Note: the PDK is modified. The flow below ran on IHP SG13G2 with a modified .lib file, in which the cells' delays, pin capacitances and power were randomly rescaled. The results are therefore not those of the original IHP SG13G2. The other PDK files (.lef, .gds, wire RC) are unchanged.

==> config.mk <==
export PLATFORM = ihp-sg13g2
export DESIGN_NAME = serial_add_seq
export DESIGN_NICKNAME = d
export VERILOG_FILES = /design/src/rtl/serial_add_pkg.sv /design/src/rtl/serial_add_seq_bit1_adder.sv /design/src/rtl/serial_add_seq.sv
export SDC_FILE = /design/constraint.sdc
export NUM_CORES = 1
export LEC_CHECK = 0
export BUFFER_PORTS_ARGS = -buffer_cell sg13g2_buf_1
export CORE_MARGIN = 24
export CORE_UTILIZATION = 40
export CTS_CLUSTER_DIAMETER = 120
export DETAILED_ROUTE_END_ITERATION = 7
export LIB_FILES = /design/modified/sg13g2_stdcell_typ_1p20V_25C.lib
export PLACE_DENSITY_LB_ADDON = 0.08
export SLEW_MARGIN = 40
export SYNTH_ARGS = -nofsm -noshare
export SYNTH_HDL_FRONTEND = slang
export SYNTH_SLANG_ARGS = --single-unit
==> constraint.sdc <==
create_clock -name clk -period 1.65 [get_ports clk]
set_clock_uncertainty 0.15 [all_clocks]
set_input_delay 0.33 -clock clk [delete_from_list [all_inputs] [get_ports clk]]
set_output_delay 0.33 -clock clk [all_outputs]
set_load 0.05 [all_outputs]
==> src/rtl/serial_add_pkg.sv <==
// serial_add_pkg: shared types and constants for the bit-serial add/sub sequencer.
// Optional overflow flag is enabled with SERIAL_ADD_OVF_EN.
package serial_add_pkg;

  typedef enum logic [1:0] {
    IDLE,
    RUN,
    DONE
  } sa_state_t;

  localparam int SA_WIDTH_DEFAULT = 32;

  function automatic int cnt_w(input int w);
    return $clog2(w);
  endfunction

endpackage

==> src/rtl/serial_add_seq_bit1_adder.sv <==
// bit1_adder: single-bit full adder cell shared by the serial sequencer.
// Purely combinational.
module bit1_adder (
  input  logic x,
  input  logic y,
  input  logic ci,
  output logic s,
  output logic c
);

  assign s = x ^ y ^ ci;
  assign c = (x & y) | (ci & (x ^ y));

endmodule

==> src/rtl/serial_add_seq.sv <==
// serial_add_seq: WIDTH-cycle bit-serial add/subtract around one bit1_adder.
// Define SERIAL_ADD_OVF_EN to add the signed overflow output ovf.
module serial_add_seq
  import serial_add_pkg::*;
#(
  parameter int WIDTH = SA_WIDTH_DEFAULT
) (
  input  logic             clk,
  input  logic             rst,
  input  logic             start,
  input  logic             sub,
  input  logic [WIDTH-1:0] a,
  input  logic [WIDTH-1:0] b,
  output logic             busy,
  output logic             done,
  output logic [WIDTH-1:0] result,
`ifdef SERIAL_ADD_OVF_EN
  output logic             cout,
  output logic             ovf
`else
  output logic             cout
`endif
);

  localparam int CW = cnt_w(WIDTH);
  localparam logic [CW-1:0] LAST = CW'(WIDTH - 1);

  sa_state_t        state;
  sa_state_t        state_nx;
  logic [WIDTH-1:0] sh_a;
  logic [WIDTH-1:0] sh_b;
  logic             cy;
  logic [CW-1:0]    cnt;
  logic             s;
  logic             c;
  logic             last;

  bit1_adder u_cell (
    .x (sh_a[0]),
    .y (sh_b[0]),
    .ci(cy),
    .s (s),
    .c (c)
  );

  assign last = (state == RUN) && (cnt == LAST);
  assign busy = (state != IDLE);
  assign done = (state == DONE);

  always_comb begin
    state_nx = state;
    unique case (state)
      IDLE:    if (start) state_nx = RUN;
      RUN:     if (last) state_nx = DONE;
      DONE:    state_nx = IDLE;
      default: state_nx = IDLE;
    endcase
  end

  always_ff @(posedge clk) begin
    if (rst) begin
      state  <= IDLE;
      sh_a   <= '0;
      sh_b   <= '0;
      cy     <= 1'b0;
      cnt    <= '0;
      result <= '0;
      cout   <= 1'b0;
    end else begin
      state <= state_nx;
      if (state == IDLE && start) begin
        sh_a <= a;
        sh_b <= b ^ {WIDTH{sub}};
        cy   <= sub;
        cnt  <= '0;
      end else if (state == RUN) begin
        sh_a   <= sh_a >> 1;
        sh_b   <= sh_b >> 1;
        result <= {s, result[WIDTH-1:1]};
        cy     <= c;
        // hold cnt at WIDTH-1 so it never wraps inside an operation
        if (!last) cnt <= cnt + 1'b1;
        if (last) cout <= c;
      end
    end
  end

`ifdef SERIAL_ADD_OVF_EN
  logic cy_msb;

  always_ff @(posedge clk) begin
    if (rst) cy_msb <= 1'b0;
    else if (last) cy_msb <= cy;
  end

  // carry into MSB xor carry out of MSB, both held until the next op ends
  assign ovf = cy_msb ^ cout;
`endif

endmodule

==> ihp-sg13g2_excerpts/config.mk <==
# From ihp-sg13g2/config.mk (excerpt)
# The design's config.mk overrides what is set with ?=.
export DONT_USE_CELLS += \
sg13g2_lgcp_1 \
sg13g2_sighold \
sg13g2_slgcp_1 \
sg13g2_dfrbp_2
export IO_PLACER_V ?= Metal2
export IO_PLACER_H ?= Metal3
export CORE_MARGIN ?= 17.5
export PLACE_DENSITY ?= 0.65
export MIN_ROUTING_LAYER    ?= Metal2
export MAX_ROUTING_LAYER    ?= Metal5
==> ihp-sg13g2_excerpts/tech.lef <==
# From ihp-sg13g2/lef/sg13g2_tech.lef (excerpt)
LAYER Metal1
  TYPE ROUTING ;
  DIRECTION HORIZONTAL ;
  PITCH 0.42 ;
  WIDTH 0.16 ;
END Metal1
LAYER Metal2
  TYPE ROUTING ;
  DIRECTION VERTICAL ;
  PITCH 0.48 ;
  WIDTH 0.20 ;
END Metal2
LAYER Metal3
  TYPE ROUTING ;
  DIRECTION HORIZONTAL ;
  PITCH 0.42 ;
  WIDTH 0.20 ;
END Metal3
LAYER Metal4
  TYPE ROUTING ;
  DIRECTION VERTICAL ;
  PITCH 0.48 ;
  WIDTH 0.20 ;
END Metal4
LAYER Metal5
  TYPE ROUTING ;
  DIRECTION HORIZONTAL ;
  PITCH 0.42 ;
  WIDTH 0.20 ;
END Metal5
# From ihp-sg13g2/lef/sg13g2_stdcell.lef (excerpt)
SITE CoreSite
  CLASS CORE ;
  SIZE 0.48 BY 3.78 ;
END CoreSite
==> ihp-sg13g2_excerpts/setRC.tcl <==
# From ihp-sg13g2/setRC.tcl (excerpt)
# Resistance in kohm and capacitance in pF, per um of wire. Final timing uses extracted values instead.
set_layer_rc -layer Metal2 -resistance 2.53519E-03 -capacitance 1.69121E-04
set_layer_rc -layer Metal3 -resistance 1.54329E-03 -capacitance 1.82832E-04
set_layer_rc -layer Metal4 -resistance 6.31424E-04 -capacitance 1.66454E-04
set_layer_rc -layer Metal5 -resistance 6.84051E-04 -capacitance 8.57431E-05
set_wire_rc -signal -resistance 2.07259E-03 -capacitance 1.73072E-04
set_wire_rc -clock -resistance 2.48603E-03 -capacitance 1.44812E-04
==> ihp-sg13g2_excerpts/modified/cells.lib <==
/* modified .lib: these are not the original PDK's values */
/* An excerpt, not the whole library; the values are the modified ones that the flow read. Cells:
   for some kinds of gate, the type with the most total area after synthesis of run 1. Some cells of
   the worst setup path after synthesis of run 1 are included. Delay tables are given for some arcs
   of that path, cut to the rows and columns near its slews and loads. Further tables are examples,
   with their first few index points only. Other cells, attributes and tables are omitted. */
/* /design/modified/sg13g2_stdcell_typ_1p20V_25C.lib (modified) */
library (sg13g2_stdcell_typ_1p20V_25C) {
  delay_model : table_lookup;
  capacitive_load_unit (1,pf);
  leakage_power_unit : "1pW";
  time_unit : "1ns";
  voltage_unit : "1V";
  nom_voltage : 1.2;
  power_lut_template (POWER_7x7ds1) {
    variable_1 : input_transition_time;
    variable_2 : total_output_net_capacitance;
  }
  lu_table_template (TIMING_DELAY_7x7ds1) {
    variable_1 : input_net_transition;
    variable_2 : total_output_net_capacitance;
  }
  power_lut_template (passive_POWER_7x1ds1) {
    variable_1 : input_transition_time;
  }
  cell (sg13g2_a21oi_1) {
    area : 9.072;
    cell_leakage_power : 83.5682;
    pin (Y) {
      direction : "output";
      function : "!((A1*A2)+B1)";
      max_capacitance : 0.3;
      timing () {
        related_pin : "A1";
        timing_sense : negative_unate;
        timing_type : combinational;
        cell_rise (TIMING_DELAY_7x7ds1) {
          index_1 ("0.0186, 0.0966");
          index_2 ("0.001, 0.0234, 0.039");
          values ( \
            "0.0304916, 0.116157, 0.174678", \
            "0.0472211, 0.137255, 0.196052" \
          );
        }
      }
      internal_power () {
        related_pin : "B1";
        rise_power (POWER_7x7ds1) {
          index_1 ("0.0186, 0.0966, 0.174");
          index_2 ("0.001, 0.0234");
          values ( \
            "0.00138901, 0.00166615", \
            "0.00135219, 0.00151201", \
            "0.00144758, 0.00146459" \
          );
        }
      }
    }
    pin (A1) {
      direction : "input";
      capacitance : 0.00213988;
    }
    pin (A2) {
      direction : "input";
      capacitance : 0.00216514;
    }
    pin (B1) {
      direction : "input";
      capacitance : 0.00204359;
    }
  }
  cell (sg13g2_and2_1) {
    area : 9.072;
    cell_leakage_power : 143.114;
    pin (X) {
      direction : "output";
      function : "(A*B)";
      max_capacitance : 0.3;
      timing () {
        related_pin : "A";
        timing_sense : positive_unate;
        timing_type : combinational;
        cell_rise (TIMING_DELAY_7x7ds1) {
          index_1 ("0.0186, 0.0966, 0.174");
          index_2 ("0.001, 0.0234");
          values ( \
            "0.0596677, 0.121574", \
            "0.0886385, 0.151421", \
            "0.10765, 0.171176" \
          );
        }
      }
    }
    pin (A) {
      direction : "input";
      capacitance : 0.0021866;
    }
    pin (B) {
      direction : "input";
      capacitance : 0.00218106;
    }
  }
  cell (sg13g2_buf_1) {
    area : 7.2576;
    pin (X) {
      direction : "output";
      function : "A";
      max_capacitance : 0.3;
      timing () {
        related_pin : "A";
        timing_sense : positive_unate;
        timing_type : combinational;
        cell_fall (TIMING_DELAY_7x7ds1) {
          index_1 ("0.0186, 0.0966");
          index_2 ("0.001, 0.0234, 0.039");
          values ( \
            "0.0416317, 0.0852339, 0.112791", \
            "0.0675302, 0.112287, 0.139897" \
          );
        }
      }
    }
    pin (A) {
      direction : "input";
      capacitance : 0.00217285;
    }
  }
  cell (sg13g2_buf_8) {
    area : 23.5872;
    cell_leakage_power : 554.152;
    pin (X) {
      direction : "output";
      function : "A";
      max_capacitance : 2.4;
      timing () {
        related_pin : "A";
        timing_sense : positive_unate;
        timing_type : combinational;
        cell_rise (TIMING_DELAY_7x7ds1) {
          index_1 ("0.0186, 0.0966");
          index_2 ("0.001, 0.1872");
          values ( \
            "0.0441376, 0.101682", \
            "0.074006, 0.132479" \
          );
        }
      }
    }
    pin (A) {
      direction : "input";
      capacitance : 0.00822315;
    }
  }
  cell (sg13g2_dfrbpq_1) {
    area : 48.9888;
    cell_leakage_power : 326.73;
    pin (Q) {
      direction : "output";
      function : "IQ";
      max_capacitance : 0.3;
      timing () {
        related_pin : "CLK";
        timing_sense : non_unate;
        timing_type : rising_edge;
        cell_rise (TIMING_DELAY_7x7ds1) {
          index_1 ("0.0186, 0.0966");
          index_2 ("0.001, 0.0234");
          values ( \
            "0.078156, 0.110778", \
            "0.0969415, 0.129851" \
          );
        }
      }
    }
    pin (CLK) {
      direction : "input";
      capacitance : 0.00196647;
      internal_power () {
        rise_power (passive_POWER_7x1ds1) {
          index_1 ("0.0186, 0.0966, 0.174");
          values ( \
            "0.00751182, 0.00724914, 0.00726709" \
          );
        }
      }
    }
    pin (D) {
      direction : "input";
      capacitance : 0.00100793;
    }
    pin (RESET_B) {
      direction : "input";
      capacitance : 0.00361153;
    }
    ff (IQ,IQN) {
      clear : "RESET_B'";
      clocked_on : "CLK";
      next_state : "D";
    }
  }
  cell (sg13g2_inv_1) {
    area : 5.4432;
    cell_leakage_power : 31.5016;
    pin (Y) {
      direction : "output";
      function : "!(A)";
      max_capacitance : 0.3;
    }
    pin (A) {
      direction : "input";
      capacitance : 0.00263805;
    }
  }
  cell (sg13g2_inv_2) {
    area : 7.2576;
    pin (Y) {
      direction : "output";
      function : "!(A)";
      max_capacitance : 0.6;
      timing () {
        related_pin : "A";
        timing_sense : negative_unate;
        timing_type : combinational;
        cell_fall (TIMING_DELAY_7x7ds1) {
          index_1 ("0.0186, 0.0966");
          index_2 ("0.001, 0.0468");
          values ( \
            "0.0147074, 0.0609169", \
            "0.0290854, 0.0996617" \
          );
        }
      }
    }
    pin (A) {
      direction : "input";
      capacitance : 0.00522089;
    }
  }
  cell (sg13g2_mux2_1) {
    area : 18.144;
    cell_leakage_power : 253.729;
    pin (X) {
      direction : "output";
      function : "(!S*A0)+(S*A1)";
      max_capacitance : 0.3;
      timing () {
        related_pin : "A0";
        timing_sense : positive_unate;
        timing_type : combinational;
        cell_rise (TIMING_DELAY_7x7ds1) {
          index_1 ("0.0186, 0.0966, 0.174");
          index_2 ("0.001, 0.0234, 0.039");
          values ( \
            "0.0738744, 0.139909, 0.181417", \
            "0.107082, 0.173428, 0.215026", \
            "0.12968, 0.196861, 0.238592" \
          );
        }
      }
    }
    pin (A0) {
      direction : "input";
      capacitance : 0.00266933;
    }
    pin (A1) {
      direction : "input";
      capacitance : 0.00276923;
    }
    pin (S) {
      direction : "input";
      capacitance : 0.0048483;
    }
  }
  cell (sg13g2_nand2_1) {
    area : 7.2576;
    cell_leakage_power : 41.4353;
    pin (Y) {
      direction : "output";
      function : "!(A*B)";
      max_capacitance : 0.3;
      timing () {
        related_pin : "A";
        timing_sense : negative_unate;
        timing_type : combinational;
        cell_rise (TIMING_DELAY_7x7ds1) {
          index_1 ("0.0186, 0.0966");
          index_2 ("0.001, 0.0234, 0.039");
          values ( \
            "0.020219, 0.0773057, 0.115785", \
            "0.038898, 0.115267, 0.155119" \
          );
        }
      }
    }
    pin (A) {
      direction : "input";
      capacitance : 0.0024819;
    }
    pin (B) {
      direction : "input";
      capacitance : 0.00256118;
    }
  }
  cell (sg13g2_nor2_1) {
    area : 7.2576;
    pin (Y) {
      direction : "output";
      function : "!(A+B)";
      max_capacitance : 0.3;
      timing () {
        related_pin : "B";
        timing_sense : negative_unate;
        timing_type : combinational;
        cell_rise (TIMING_DELAY_7x7ds1) {
          index_1 ("0.0186, 0.0966");
          index_2 ("0.0234, 0.039, 0.0648, 0.108");
          values ( \
            "0.094015, 0.144467, 0.227462, 0.366485", \
            "0.113785, 0.164293, 0.247608, 0.386865" \
          );
        }
      }
    }
    pin (A) {
      direction : "input";
      capacitance : 0.00297987;
    }
    pin (B) {
      direction : "input";
      capacitance : 0.00286068;
    }
  }
  cell (sg13g2_nor3_1) {
    area : 9.072;
    cell_leakage_power : 50.3946;
    pin (Y) {
      direction : "output";
      function : "!(A+B+C)";
      max_capacitance : 0.3;
    }
    pin (A) {
      direction : "input";
      capacitance : 0.00295076;
    }
    pin (B) {
      direction : "input";
      capacitance : 0.00296181;
    }
    pin (C) {
      direction : "input";
      capacitance : 0.00284078;
    }
  }
  cell (sg13g2_o21ai_1) {
    area : 9.072;
    cell_leakage_power : 125.374;
    pin (Y) {
      direction : "output";
      function : "!((A1+A2)*B1)";
      max_capacitance : 0.3;
      timing () {
        related_pin : "A1";
        timing_sense : negative_unate;
        timing_type : combinational;
        cell_rise (TIMING_DELAY_7x7ds1) {
          index_1 ("0.0186, 0.0966, 0.174");
          index_2 ("0.001, 0.0234");
          values ( \
            "0.0494627, 0.165484", \
            "0.0705577, 0.189464", \
            "0.0842742, 0.209986" \
          );
        }
      }
      internal_power () {
        related_pin : "B1";
        rise_power (POWER_7x7ds1) {
          index_1 ("0.0186, 0.0966, 0.174");
          index_2 ("0.001, 0.0234");
          values ( \
            "0.00141543, 0.00184466", \
            "0.00128725, 0.0016474", \
            "0.00141118, 0.0015265" \
          );
        }
      }
    }
    pin (A1) {
      direction : "input";
      capacitance : 0.0028321;
    }
    pin (A2) {
      direction : "input";
      capacitance : 0.0028061;
    }
    pin (B1) {
      direction : "input";
      capacitance : 0.00269609;
    }
  }
  cell (sg13g2_or2_1) {
    area : 9.072;
    cell_leakage_power : 58.5964;
    pin (X) {
      direction : "output";
      function : "(A+B)";
      max_capacitance : 0.3;
      timing () {
        related_pin : "A";
        timing_sense : positive_unate;
        timing_type : combinational;
        cell_rise (TIMING_DELAY_7x7ds1) {
          index_1 ("0.0186, 0.0966, 0.174");
          index_2 ("0.001, 0.0234");
          values ( \
            "0.0518574, 0.112554", \
            "0.086048, 0.147226", \
            "0.108097, 0.170075" \
          );
        }
      }
    }
    pin (A) {
      direction : "input";
      capacitance : 0.00239469;
    }
    pin (B) {
      direction : "input";
      capacitance : 0.00222821;
    }
  }
  cell (sg13g2_tiehi) {
    area : 7.2576;
    cell_leakage_power : 27.8717;
    pin (L_HI) {
      direction : "output";
      function : "1";
    }
  }
  cell (sg13g2_xnor2_1) {
    area : 14.5152;
    cell_leakage_power : 132.442;
    pin (Y) {
      direction : "output";
      function : "!(A^B)";
      max_capacitance : 0.3;
      timing () {
        related_pin : "A";
        timing_sense : non_unate;
        timing_type : combinational;
        cell_rise (TIMING_DELAY_7x7ds1) {
          index_1 ("0.0186, 0.0966, 0.174");
          index_2 ("0.001, 0.0234");
          values ( \
            "0.0484125, 0.165909", \
            "0.0729246, 0.194539", \
            "0.088152, 0.219267" \
          );
        }
      }
    }
    pin (A) {
      direction : "input";
      capacitance : 0.00573423;
    }
    pin (B) {
      direction : "input";
      capacitance : 0.00519008;
    }
  }
}
Results with the modified .lib:
==> The excerpt's cells in the synthesized netlist of run 1 <==
{ "synth_cells_by_type": {"columns": ["lib_cell", "count", "area_um2"], "rows": [
  ["dfrbpq_1", 105, 5143.8],
  ["o21ai_1", 68, 616.9],
  ["a21oi_1", 66, 598.8],
  ["nand2_1", 73, 529.8],
  ["xnor2_1", 32, 464.5],
  ["nor3_1", 32, 290.3],
  ["or2_1", 29, 263.1],
  ["nor2_1", 36, 261.3],
  ["buf_8", 9, 212.3],
  ["buf_1", 16, 116.1],
  ["mux2_1", 2, 36.3],
  ["and2_1", 3, 27.2],
  ["inv_1", 5, 27.2],
  ["inv_2", 2, 14.5],
  ["tiehi", 1, 7.3],
  ["types not in the excerpt (14)", 114, 1201.8],
  ["all cells", 593, 9811.1]
]} }

==> Slew, load and delay along the worst setup path after synthesis of run 1 <==
Ideal clock, no wire load.
{ "synth_path_start": {"path_kind": "register to output", "launch_clock_arrival_ns": 0.0000} }
{ "synth_path_arcs": {"columns": ["lib_cell", "pins", "edge_in_out", "in_slew_ns", "fanout", "load_cap_pF", "cell_delay_ns", "out_arrival_ns"], "rows": [
  ["dfrbpq_1", "CLK -> Q", "rise -> rise", 0.0000, 1, 0.0084, 0.0844, 0.0844],
  ["buf_8", "A -> X", "rise -> rise", 0.0227, 7, 0.0244, 0.0529, 0.1373],
  ["inv_2", "A -> Y", "rise -> fall", 0.0204, 8, 0.0207, 0.0352, 0.1725],
  ["buf_1", "A -> X", "fall -> fall", 0.0315, 10, 0.0263, 0.0948, 0.2672],
  ["nor2_1", "B -> Y", "fall -> rise", 0.0699, 1, 0.0500, 0.1930, 0.4602]
]} }
{ "synth_path_end": {"arrival_time_ns": 0.4602, "required_ns": 1.1700, "slack_ns": 0.7098} }

Results with the modified .lib:
==> results by group, run 1 <==
Synth
  • Mapped Cells: about 590
  • Synth Warn #: 1
  • Area contributors post-synth: dfrbpq_1 52%, o21ai_1 6.3%, a21oi_1 6.1%
  • Most frequent cells after synthesis: 105 x dfrbpq_1, 73 x nand2_1, 68 x o21ai_1
  • Mapped Avg Cell Area: between 15 and 20 µm²
  • Synth area leader: dfrbpq_1
  • Prevailing post-synth register cell: dfrbpq_1
  • Most common cell in the synthesized netlist: dfrbpq_1
  • Mapped cell area: between 0.009 and 0.01 mm²
  • Synth Register Bits: about 110
  • Yosys cell types: 29
  • Yosys top cell area share: 0.5243
  • Post-synthesis sequential area ratio: 0.5243

STA
  • Hold Vio Cnt, Final: 0
  • Setup violations, final: 0
  • Final TNS setup: 0 ns
  • RSZ-0062 raised after global routing: false
  • Slew margin rel.: 0.9081
  • Max-fanout violation count: 1
  • Worst setup margin: ~0.43 ns
  • Tmin final: between 1 and 1.5 ns
  • Count of final max-slew check failures: 0
  • Fin crit share: 0.7368
  • Fmax achieved: between 800 and 900 MHz
  • Least-Margin Pin Slew: approximately 0.23 ns

Die
  • DIE WIDTH: around 200 µm
  • Starting Density: 0.4147
  • Die area: 0.04187 mm²
  • Die H: between 200 and 250 µm
  • Core box area: around 0.024 mm²
  • Well-Tap Cells: 0
  • Ports: between 100 and 150
  • FP Rows: 40

Worst setup path
  • Crit path required time: 1.17 ns
  • CP Cell Sequence: buf_1 > buf_1 > nor2_1 > buf_1
  • Top cell by count, worst path: buf_1
  • CP delay by family, top: buffers and inverters
  • CP max stage delay: ~0.16 ns
  • CP Launch Type: register
  • CP Class: reg -> out
  • Slowest CP cell: buf_1
  • WP buf/inv: 3
  • Largest fanout on the critical path: 6
  • Crit path DAT: between 0.7 and 0.8 ns
  • Crit path capture type: primary output

Detailed routing
  • Total wire length: approximately 19 mm
  • Residual DRC: 0
  • Drt wl/cell: approximately 22 µm
  • Routed Antenna Nets: 0
  • Vias per Instance: roughly 5.3
  • 1st-pass router iterations: 4
  • Number of vias after detailed routing: between 4,000 and 5,000
  • DR iter-0 viols: between 150 and 200

Clocking
  • Root Driver: buf_8
  • CTS Buf Count: 17
  • Clock buffer depth: 2
  • Clock transition at path regs: 0.02 ns
  • Post-CTS Resized: 0
  • Clock Sinks: roughly 110
  • Hold Buf Count CTS: 0
  • H-tree levels: 4
  • Post-CTS Setup Bufs: 0
  • CTS tree: done
  • Worst-Skew Late Latency: approximately 0.22 ns

Place
  • DP Worst Slack: approximately 0.4 ns
  • Port bufs: 102
  • Gp weighted congestion: ~0.54
  • DP Wirelength: roughly 15 mm

Pwr
  • Leakage: approximately 410 nW
  • Pwr dens: between 300 and 400 mW/mm²
  • Total Power: about 0.0046 W
  • Maximum vdd ir drop: 0.007434 V

Global routing
  • Initial antenna violation count: 0
  • Global-route wire length before repair: ~30 mm
  • GRT Overall Usage: 0.06006
  • Vias in the first global route: 4,685
  • Total grt overflow: 0
  • Pin count of the biggest net entering global routing: 17

Run
  • Max_cap viols: 0

Worst hold path
  • Worst hold-check path type: reg -> reg

Outcome
  • Failing checks: max-fanout violations
  • Status: complete, but fails checks

Final layout
  • Share of cells above drive strength 1: 0.03114
  • # nets final: ~900
  • Inserted Diodes: 0
  • Layout area overhead: 21.73%
  • Fin util: 0.5048
-- worst paths after layout --
kind                               start  cells after the start  slack [ns]         to
worst max-delay path            state[0]                      4        0.43       done
worst min-delay path              cnt[3]                      2       0.001     cnt[3]
worst max register to register  state[0]                      7        0.57  result[5]
worst min register to register    cnt[3]                      2       0.001     cnt[3]
-- flip-flops by register name, indices dropped and copies added (netlist names) --
register / count
state: 2
result: 32
sh_b: 32
cy: 1
cout: 1
cnt: 5
sh_a: 32
-- metal layers --
layer / vias to the layer above / wire, µm / share of wire / track usage
Metal1: 2466 / - / - / -
Metal2: 1922 / 9964 / 0.54 / 0.1455
Metal3: 29 / 8431 / 0.46 / 0.09917
Metal4: 0 / 120 / 0.0065 / 0.0003148
Metal5: - / 0 / 0 / 0
-- layout make-up --
cell class / instances / area (µm²)
Fill cell: 1402 / 11720
Inverter: 7 / 41.73
Multi-Input combinational cell: 428 / 3986
Clock buffer: 24 / 800.2
Tie cell: 105 / 762.0
Timing Repair Buffer: 166 / 1210
Sequential cell: 105 / 5144
-- cells by family after synthesis --
family	share of synthesized area
xor+xnor	0.05030
other cells	0.0007397
flops	0.5243
simple gates	0.1881
compound gates	0.1641
mux	0.003699
buf+inv	0.06880
-- report_power, final --
| group | internal, W | total [W] | switching (W) |
|---|---|---|---|
| clock | 0.000997 | 0.00165 | 0.000654 |
| combinational | 0.000147 | 0.000384 | 0.000237 |
| sequential | 0.00247 | 0.00252 | 0.0000543 |
| total | 0.00361 | 0.00456 | 0.000945 |
-- per-stage QoR --
step	instances	instance area, µm²	hold slack (ns)
floorplan	697	10570	-0.01210
global placement	811	11140	-0.003588
detailed placement	811	11140	-0.001927
CTS	835	11940	0.0009909
global route	835	11940	0.007764
finish	835	11940	0.001205
-- worst reg2reg max path, stage by stage, from the launching register on --
cell,delay (ns)
dfrbpq_1,0.12
buf_1,0.10
nor2b_1,0.16
buf_2,0.13
buf_1,0.11
buf_1,0.14
nand2_1,0.07
a21oi_1,0.04
-- cells in the final DEF, fill, tap and decap left out --
master / instances
nand4_1: 1
nor2b_1: 5
inv_2: 2
nor2_1: 36
or2_1: 29
nand2_1: 73
dfrbpq_1: 105
a21oi_1: 66
and4_1: 1
a22oi_1: 31
tiehi: 105
nor2_2: 2
nor3_1: 32
a21oi_2: 1
o21ai_1: 68
buf_1: 170
mux2_1: 2
nand2b_1: 33
nor4_1: 1
xor2_1: 2
and2_1: 3
nand3_1: 6
buf_2: 3
buf_8: 1
buf_16: 16
nor3_2: 1
a221oi_1: 3
xnor2_1: 32
inv_1: 5
(Power assumes the default switching activity.)
==> run 2: changes to the inputs <==
Clock period 1.65 ns to 1.24 ns, I/O delays scaled along.
Results with the modified .lib:
==> run 2 against run 1 <==
Effect of this change: largest cell class unchanged; wire length is 0.92% higher; cell count is 1.8% higher; the flow still finishes with violations (max-fanout violations); clock power is 32% higher; global-route usage is 0.086 points higher; utilization is 0.78 points higher; sequential share of layout area is 0.66 points lower; power is 33% higher; critical path depth is 1 lower.
==> results by group, run 2 (synthesis gave the netlist of run 1 again) <==
Final layout
  • Most frequent cells in the layout: 173 x buf_1, 105 x dfrbpq_1, 105 x tiehi
  • Commonest non-fill, non-tap cell in the layout: buf_1
  • Layout area overhead: 23.61%
  • Largest regs: result x32, sh_a x32, sh_b x32
  • Inserted Diodes: 0 (unchanged)
  • Fillers: 1,441 (+2.8%)
  • Share of cells above drive strength 1: 0.04235 (+0.01122)
  • Finished Layout Cells: 850 (+1.8%)
  • # nets final: 913 (+1.7%)

Clocking
  • H-tree levels: 4 (unchanged)
  • CTS Buf Count: 17 (unchanged)
  • CTS tree: done
  • Root Driver: buf_8
  • Clock transition at path regs: 0.02 ns (about the same)
  • Clock Sinks: 105 (unchanged)
  • Post-CTS Setup Bufs: 0 (unchanged)
  • Worst-Skew Late Latency: 0.22 ns (about the same)
  • Clock buffer depth: 2 (unchanged)

Global routing
  • Total grt overflow: 0 (unchanged)
  • Initial antenna violation count: 0 (unchanged)
  • Pin count of the biggest net entering global routing: 17 (unchanged)
  • Global-route wire length before repair: 29.61 mm (+1.1%)
  • Vias in the first global route: 4,679 (-0.13%)
  • GRT Overall Usage: 0.06092 (+0.0008557)

STA
  • Fmax achieved: 955.1 MHz
  • Max-fanout violation count: 1 (unchanged)
  • Tmin final: approximately 1.0 ns
  • RSZ-0062 raised after global routing: false
  • Count of final max-slew check failures: 0 (unchanged)
  • Hold Vio Cnt, Final: 0 (unchanged)
  • Setup violations, final: 0 (unchanged)
  • Least-Margin Pin Slew: 0.2016 ns (-0.02890 ns)
  • Final TNS setup: 0 ns (unchanged)
  • Fin crit share: 0.8443
  • Slew margin rel.: 0.9196 (+0.01153)
  • Worst setup margin: 0.1930 ns (-0.2413 ns)

Detailed routing
  • Number of vias after detailed routing: 4,462 (+1.0%)
  • Metal2 WL: 9.998 mm (+0.34%)
  • Metal3 WL: 8.481 mm (+0.59%)
  • Routed Antenna Nets: 0 (unchanged)
  • Vias per Instance: 5.249 (-0.76%)
  • Residual DRC: 0 (unchanged)
  • Total wire length: 18.69 mm (+0.92%)
  • Drt wl/cell: 21.98 µm (-0.86%)
  • DR iter-0 viols: 220 (+13%)
  • 1st-pass router iterations: 4 (unchanged)
  • Metal4 routed WL: 206 µm (+72%)

Worst setup path
  • R2r endpoint: cout
  • Worst setup path start: state[0]
  • Worst r2r src: state[0]
  • CP Launch Type: register
  • Largest fanout on the critical path: 7 (+1)
  • Critical path endpoint: done
  • Crit path required time: 0.84 ns (-0.33 ns)
  • Path depth of the worst reg2reg path: 6 (-1)
  • R2R setup slack: 0.31 ns (-0.26 ns)
  • Crit path DAT: 0.65 ns (-0.09 ns)
  • Crit path capture type: primary output
  • CP Class: reg -> out

Run
  • Max_cap viols: 0 (unchanged)

Die
  • Die H: 204.6 µm (unchanged)
  • Die area: 0.04187 mm² (unchanged)
  • FP Rows: 40 (unchanged)
  • Well-Tap Cells: 0 (unchanged)
  • Starting Density: 0.4147 (unchanged)
  • Core box area: 0.02366 mm² (unchanged)
  • DIE WIDTH: 204.6 µm (unchanged)
  • Ports: 103 (unchanged)

Place
  • DP Cell Count: 824 (+1.6%)
  • Gp weighted congestion: 0.5241 (-2.5%)
  • Port bufs: 102 (unchanged)
  • DP Wirelength: 14.93 mm (+2.5%)
  • DP Worst Slack: 0.1566 ns (-0.2419 ns)

Pwr
  • Total Power: 0.006054 W (+33%)
  • Leakage: 400.7 nW (-1.7%)
  • Maximum vdd ir drop: 0.007697 V (+3.5%)
  • Pwr dens: 499.2 mW/mm² (+31%)

Outcome
  • Failing checks: max-fanout violations
  • Status: complete, but fails checks

Worst hold path
  • Worst hold-check path type: reg -> reg
[run 2: worst min path at each step]
stage	depth (start not counted)	to	from	slack, ns
after floorplan	2	cnt[1]	cnt[1]	-0.01
after global placement	2	cnt[3]	cnt[3]	-0.004
after detailed placement	2	cnt[3]	cnt[3]	-0.004
after CTS	2	sh_a[18]	sh_a[19]	0.002
after global routing	2	sh_a[18]	sh_a[19]	0.01
final	2	cnt[1]	cnt[1]	0.002
[run 2: per-layer routing]
metal,part of all wire,GRT usage
Metal2,0.54,0.1510
Metal4,0.011,0
Metal5,0,0
Metal3,0.45,0.09818
[run 2: critical path, stage by stage, from the launching register on]
cell      delay (ns)
dfrbpq_1        0.10
buf_1           0.11
nor2_1          0.05
buf_1           0.17
[run 2: stage by stage]
step | cell area [µm²] | hold WS [ns] | util
6_report | 12130 | 0.001569 | 0.5127
5_1_grt | 12130 | 0.01054 | 0.5127
4_1_cts | 12130 | 0.001985 | 0.5127
3_5_place_dp | 11300 | -0.004317 | 0.4775
3_3_place_gp | 11280 | -0.003746 | 0.4768
2_1_floorplan | 10570 | -0.01210 | -
[run 2: where the power goes]
part	internal, W	total, W	switching [W]
Clock	0.00133	0.00217	0.000842
Sequential	0.00328	0.00336	0.0000727
Combinational	0.000209	0.000529	0.000320
[run 2: timing repair]
action | CTS | global route
endpoints found under the hold margin | 2 | 0
gates resized for setup | 0 | 0
endpoints found under the setup margin | 0 | 0
hold buffers | 2 | 0
[run 2: final cells by class]
| cell class | instances | area (µm²) | area share |
|---|---|---|---|
| Inverter | 7 | 41.73 | 0.003441 |
| Sequential cell | 105 | 5144 | 0.4241 |
| Multi-Input combinational cell | 428 | 3986 | 0.3286 |
| Tie cell | 105 | 762.0 | 0.06283 |
| Clock buffer | 24 | 800.2 | 0.06597 |
| Timing Repair Buffer | 181 | 1395 | 0.1150 |
